## src/rtl/batalha_naval_pkg.sv

```systemverilog
// Shared encodings and defaults for the Batalha Naval placement path.
package batalha_naval_pkg;

  typedef enum logic {
    ORI_H = 1'b0,
    ORI_V = 1'b1
  } ori_t;

  typedef enum logic {
    ST_MOVE   = 1'b0,
    ST_LOCKED = 1'b1
  } estado_t;

  localparam int GRID_DEF    = 10;
  localparam int COORD_W_DEF = 4;

  localparam int IDX_LEFT  = 0;
  localparam int IDX_RIGHT = 1;
  localparam int IDX_UP    = 2;
  localparam int IDX_DOWN  = 3;
  localparam int IDX_ROT   = 4;
  localparam int IDX_CONF  = 5;
  localparam int IDX_LOAD  = 6;
  localparam int N_ENT     = 7;

endpackage

```

## src/rtl/sincroniza_borda.sv

```systemverilog
// 2-FF synchroniser plus rising-edge pulse for one raw key/switch level.
module sincroniza_borda (
  input  logic clock,
  input  logic reset,
  input  logic i_raw,
  output logic o_pulso
);

  logic r_s1;
  logic r_s2;
  logic r_prev;
  logic r_vld;
  logic r_arm;

  // r_arm stays low until a genuine low level has been synchronised,
  // so a key still held across reset never produces a pulse.
  always_ff @(posedge clock or posedge reset) begin
    if (reset) begin
      r_s1   <= 1'b0;
      r_s2   <= 1'b0;
      r_prev <= 1'b0;
      r_vld  <= 1'b0;
      r_arm  <= 1'b0;
    end else begin
      r_s1   <= i_raw;
      r_s2   <= r_s1;
      r_prev <= r_s2;
      r_vld  <= 1'b1;
      if (r_vld && !r_s1)
        r_arm <= 1'b1;
    end
  end

  assign o_pulso = r_s2 & ~r_prev & r_arm;

endmodule

```

## src/rtl/posicionador_embarcacao.sv

```systemverilog
// Ship placement controller: moves, rotates, clamps and locks one ship,
// emitting the packed cell coordinates for the drawing modules.
module posicionador_embarcacao
  import batalha_naval_pkg::*;
#(
  parameter int TAM_EMB = 3,
  parameter int GRID    = GRID_DEF,
  parameter int COORD_W = COORD_W_DEF,
  parameter int START_X = 5,
  parameter int START_Y = 5
) (
  input  logic                           clock,
  input  logic                           reset,
  input  logic                           leftArrow,
  input  logic                           rightArrow,
  input  logic                           upArrow,
  input  logic                           downArrow,
  input  logic                           rotate,
  input  logic                           confirm,
  input  logic                           load,
  output logic [2*COORD_W*TAM_EMB-1:0]   posicoesEmbarcacao,
  output logic                           travado,
  output logic                           moveu
);

  generate
    if (TAM_EMB < 1 || TAM_EMB > GRID || GRID > (1 << COORD_W)) begin : g_bad_dim
      $fatal(1, "posicionador_embarcacao: bad TAM_EMB/GRID/COORD_W");
    end
    if (START_X < 0 || START_X > GRID - TAM_EMB ||
        START_Y < 0 || START_Y > GRID - 1) begin : g_bad_start
      $fatal(1, "posicionador_embarcacao: start does not fit");
    end
  endgenerate

  localparam logic [COORD_W-1:0] MAX_T = COORD_W'(GRID - TAM_EMB);
  localparam logic [COORD_W-1:0] MAX_G = COORD_W'(GRID - 1);
  localparam logic [COORD_W-1:0] SX    = COORD_W'(START_X);
  localparam logic [COORD_W-1:0] SY    = COORD_W'(START_Y);
  localparam logic [COORD_W-1:0] ONE   = COORD_W'(1);
  localparam logic [COORD_W-1:0] ZERO  = '0;

  logic [N_ENT-1:0] w_raw;
  logic [N_ENT-1:0] w_ev;

  assign w_raw = {load, confirm, rotate, downArrow,
                  upArrow, rightArrow, leftArrow};

  generate
    for (genvar g = 0; g < N_ENT; g++) begin : g_sinc
      sincroniza_borda u_sinc (
        .clock   (clock),
        .reset   (reset),
        .i_raw   (w_raw[g]),
        .o_pulso (w_ev[g])
      );
    end
  endgenerate

  logic [COORD_W-1:0] r_ax;
  logic [COORD_W-1:0] r_ay;
  ori_t               r_ori;
  estado_t            r_est;
  logic               r_travado;
  logic               r_moveu;

  logic [3:0]         w_dir;
  logic               w_um_dir;
  logic [COORD_W-1:0] w_max_x;
  logic [COORD_W-1:0] w_max_y;

  assign w_dir    = w_ev[IDX_DOWN:IDX_LEFT];
  assign w_um_dir = $onehot(w_dir);
  assign w_max_x  = (r_ori == ORI_H) ? MAX_T : MAX_G;
  assign w_max_y  = (r_ori == ORI_H) ? MAX_G : MAX_T;

  always_ff @(posedge clock or posedge reset) begin
    if (reset) begin
      r_ax      <= SX;
      r_ay      <= SY;
      r_ori     <= ORI_H;
      r_est     <= ST_MOVE;
      r_travado <= 1'b0;
      r_moveu   <= 1'b0;
    end else begin
      r_moveu <= 1'b0;
      if (w_ev[IDX_LOAD]) begin
        r_ax      <= SX;
        r_ay      <= SY;
        r_ori     <= ORI_H;
        r_est     <= ST_MOVE;
        r_travado <= 1'b0;
        r_moveu   <= (r_ax != SX) || (r_ay != SY) || (r_ori != ORI_H);
      end else if (r_est == ST_MOVE) begin
        if (w_ev[IDX_CONF]) begin
          r_est     <= ST_LOCKED;
          r_travado <= 1'b1;
        end else if (w_ev[IDX_ROT]) begin
          r_moveu <= 1'b1;
          // Rotation always succeeds; the axis that grows is clamped.
          if (r_ori == ORI_H) begin
            r_ori <= ORI_V;
            if (r_ay > MAX_T)
              r_ay <= MAX_T;
          end else begin
            r_ori <= ORI_H;
            if (r_ax > MAX_T)
              r_ax <= MAX_T;
          end
        end else if (w_um_dir) begin
          unique case (1'b1)
            w_dir[IDX_LEFT]: if (r_ax != ZERO) begin
              r_ax    <= r_ax - ONE;
              r_moveu <= 1'b1;
            end
            w_dir[IDX_RIGHT]: if (r_ax < w_max_x) begin
              r_ax    <= r_ax + ONE;
              r_moveu <= 1'b1;
            end
            w_dir[IDX_UP]: if (r_ay < w_max_y) begin
              r_ay    <= r_ay + ONE;
              r_moveu <= 1'b1;
            end
            w_dir[IDX_DOWN]: if (r_ay != ZERO) begin
              r_ay    <= r_ay - ONE;
              r_moveu <= 1'b1;
            end
            default: ;
          endcase
        end
      end
    end
  end

  assign travado = r_travado;
  assign moveu   = r_moveu;

  generate
    for (genvar i = 0; i < TAM_EMB; i++) begin : g_cel
      assign posicoesEmbarcacao[2*COORD_W*i +: COORD_W] =
        (r_ori == ORI_H) ? r_ax + COORD_W'(i) : r_ax;
      assign posicoesEmbarcacao[2*COORD_W*i+COORD_W +: COORD_W] =
        (r_ori == ORI_V) ? r_ay + COORD_W'(i) : r_ay;
    end
  endgenerate

endmodule

```

## config.mk

```make
export PLATFORM = ihp-sg13g2
export DESIGN_NAME = posicionador_embarcacao
export DESIGN_NICKNAME = d
export VERILOG_FILES = /design/src/rtl/batalha_naval_pkg.sv /design/src/rtl/sincroniza_borda.sv /design/src/rtl/posicionador_embarcacao.sv
export SDC_FILE = /design/constraint.sdc
export NUM_CORES = 1
export LEC_CHECK = 0
export ABC_AREA = 1
export BUFFER_PORTS_ARGS = -buffer_cell sg13g2_buf_2
export CAP_MARGIN = 20
export CORE_MARGIN = 24
export CORE_UTILIZATION = 56
export CTS_CLUSTER_DIAMETER = 150
export DETAILED_ROUTE_END_ITERATION = 8
export PLACE_DENSITY = 0.77
export SLEW_MARGIN = 20
export SYNTH_ARGS = -nofsm -noshare
export SYNTH_HDL_FRONTEND = slang
export SYNTH_SLANG_ARGS = --single-unit
```

## constraint.sdc

```tcl
create_clock -name clock -period 1.4 [get_ports clock]
set_input_delay 0.14 -clock clock [delete_from_list [all_inputs] [get_ports clock]]
set_output_delay 0.14 -clock clock [all_outputs]
set_load 0.02 [all_outputs]
```

==> impl_results.md <==
* Worst vdd ir at ~0.0057 V
* Worst path arrival time at between 1 and 1.5 ns
* Worst Path Required at 1.51 ns
* #FFs+latches synth at just over 40
* Top cells by area, synth: dfrbpq_1, nand2_1, nor2_1
* GP Congestion at between 0.5 and 0.6
* CTS tree: done
* Placed wire-length estimate at about 4900 um
* Root Buffer: buf_4
* Total gr overflow at 0
* PwrDens at roughly 860 nW/um^2
* # Max-Cap Violations at 0
* Crit Path Max Fanout at 5
* Slew @ Worst Pin at ~0.2 ns
* Placed insts at between 200 and 300
* Post-synth cell types at 22
* GRT Overall Usage at around 5.4%
* Dpl ws at 0.1073 ns
* Worst-case clock skew at approximately 0.0077 ns
* Worst-path clk slew at around 0.040 ns
* Clock tree sinks at 41
* Ports at 35
* Initial antenna violation count at 0
* Status: finished, final reports clean
* Port-buffer cells at 34
* Number of buffers created by CTS at 9
* Antenna Cells at 0
* Syn_nets at 251
* Endpoints failing hold at 0
* Synth Flop Type: dfrbpq_1
* Chip Height at roughly 130 um
* Area used by multi-input combinational logic at 1441 um^2
* FF+latch area at just over 2000 um^2
* Share of cells above drive strength 1 at a little under a fifth
* Syn. warnings at 1
* Site Rows at 20
* Crit end category: flip-flop
* Fmax at approximately 0.78 GHz
* Core Box Area at 6096 um^2
* Drt total wl at approximately 6200 um
* Ratio of final minimum period to clock period at between 90% and 100%
* Clock Path Buffers at 2
* Final setup TNS at 0 ns
* Crit path launch type: flip-flop
* Die ar. at 16610 um^2
* Fillers at around 300
* Detail Route Antenna Nets at 0
* Worst slew margin at 91.89%
* Worst setup margin at 0.1208 ns
* Layout Nets at about 320
* Synth top area share at ~55%
* Mapped Avg Cell Area at 15.14 um^2
* Final setup violation count at 0
* Final non-filler cell total at 314
* Seq/Total Area, Yosys at between 50 and 60%
* Area delta synth->final at 19.71%
* Mapped Area at 3663 um^2
* Global-route wire length before repair at roughly 10000 um
* Pleak at about 130 nW
* CP Class: flip-flop to flip-flop
* Max-fanout violation count at 0
* DR iter-0 viols at 141
* Maximum number of pins on one net before global-route repair at 9
* Final Slew Violations at 0
* Crit path time final at around 1.3 ns
* Vias at 1729
* Vias in the first global route at approximately 1700
* Chip width at between 100 and 150 um
* Tap cell count at 0
* Clock Latency Late Sink at about 0.23 ns
* Residual DRC count at 0
* Dominant cell type by area after synthesis: dfrbpq_1
* H-tree depth at 3
* Hold/Removal Path Class: input port to async pin
* Post-Syn Instances at around 240
* Unrepaired setup endpoints after global routing: false
* Vias per Instance at about 5.5
* Initial Utilization at 60.09%
* Pre-antenna DRT Iters at 4
* Routed WL per cell at 19.87 um
==> timing repair <==
action,in CTS,in global routing
hold endpoints to repair,7,0
setup endpoints to repair,0,10
resized for setup,0,5
setup buffers,0,2
hold buffers,7,0
==> cells by family after synthesis <==
group | Yosys count | share of synthesized area [%]
other cells | 1 | 0.1981
xor+xnor | 12 | 4.755
buf+inv | 36 | 5.844
flops | 41 | 54.83
simple gates | 122 | 26.75
compound gates | 30 | 7.628
==> cell usage after synthesis, types with 2 or more instances <==
master and number:
nand2_1 62, dfrbpq_1 41, inv_1 27, nor2_1 24
nand3_1 17, o21ai_1 16, a21oi_1 12, xnor2_1 11
inv_2 5, nand3b_1 5, nor3_1 5, nand4_1 4
buf_1 3, a21o_1 2
==> worst paths after layout <==
check	to	from	slack, ns	cells past startpoint
setup / recovery	r_ay[1]$_DFFE_PP0P_	r_ay[0]$_DFFE_PP1P_	0.12	10
hold / removal	g_sinc[1].u_sinc.r_s1$_DFF_PP0_	reset	0.19	2
setup reg to reg	r_ay[1]$_DFFE_PP0P_	r_ay[0]$_DFFE_PP1P_	0.12	10
hold reg to reg	g_sinc[0].u_sinc.r_prev$_DFF_PP0_	g_sinc[0].u_sinc.r_s2$_DFF_PP0_	0.20	0
max in group asynchronous	g_sinc[5].u_sinc.r_arm$_DFFE_PP0P_	reset	0.78	4
min in group clock	g_sinc[0].u_sinc.r_prev$_DFF_PP0_	g_sinc[0].u_sinc.r_s2$_DFF_PP0_	0.20	0
==> state kept, by name, summed over array words and instances (netlist names), 4 cells and up <==
register,count
g_sinc.u_sinc.r_arm,7
g_sinc.u_sinc.r_prev,7
g_sinc.u_sinc.r_s1,7
g_sinc.u_sinc.r_s2,7
r_ax,4
r_ay,4
==> metrics by stage <==
step           power, mW  hold WS, ns  util, %  cell area (um^2)
2_1_floorplan      2.725       0.1722        -              3663
3_3_place_gp       3.232       0.1953    66.73              4068
3_5_place_dp       3.236       0.1963    66.73              4068
4_1_cts            3.774       0.1895    71.37              4351
5_1_grt            3.987       0.1877    71.93              4385
6_report           3.768       0.1949    71.93              4385
==> layout by cell type, fill, tap and decap left out, types with 2 or more instances in the layout <==
master and n:
nor2_1 23, xnor2_1 11, inv_1 33, a21o_1 2, o21ai_1 16, nand2_2 2, dlygate4sd3_1 7, dfrbpq_1 40
inv_2 6, nor2_2 2, buf_1 15, nor3_1 5, buf_2 37, nand3_1 17, buf_4 10, a21oi_1 12
nand4_1 4, nand2_1 61, nand3b_1 5
==> report_power, final <==
part           switching (mW)  total [mW]  internal, mW
sequential              0.125        1.86          1.73
clock                   0.271       0.522         0.251
combinational           0.856        1.39         0.533
total                    1.25        3.77          2.52
==> final cells by class <==
type                            instances  area share [%]
Inverter                               32           4.220
Tie cell                                1          0.1655
Sequential cell                        41           45.84
Clock buffer                            9           2.979
Timing Repair Buffer                   60           13.07
Clock inverter                          7          0.8688
Multi-Input combinational cell        164           32.85
==> routing by layer <==
metal | up-vias | routed length, um | GRT usage [%]
Metal5 | - | 0 | 0
Metal4 | 0 | 188 | 0
Metal3 | 35 | 3003 | 9.045
Metal2 | 756 | 3048 | 12.78
Metal1 | 938 | - | -
==> critical path: stages, from the launching register on <==
cell,delay [ns]
dfrbpq_1,0.23
inv_2,0.07
nor2_2,0.12
nand2_1,0.11
nor2_1,0.07
nor2_1,0.07
o21ai_1,0.10
a21oi_1,0.15
nand2_1,0.13
nand2_1,0.08
nand2_1,0.04
Note: power is estimated with default switching activity, not from simulation.
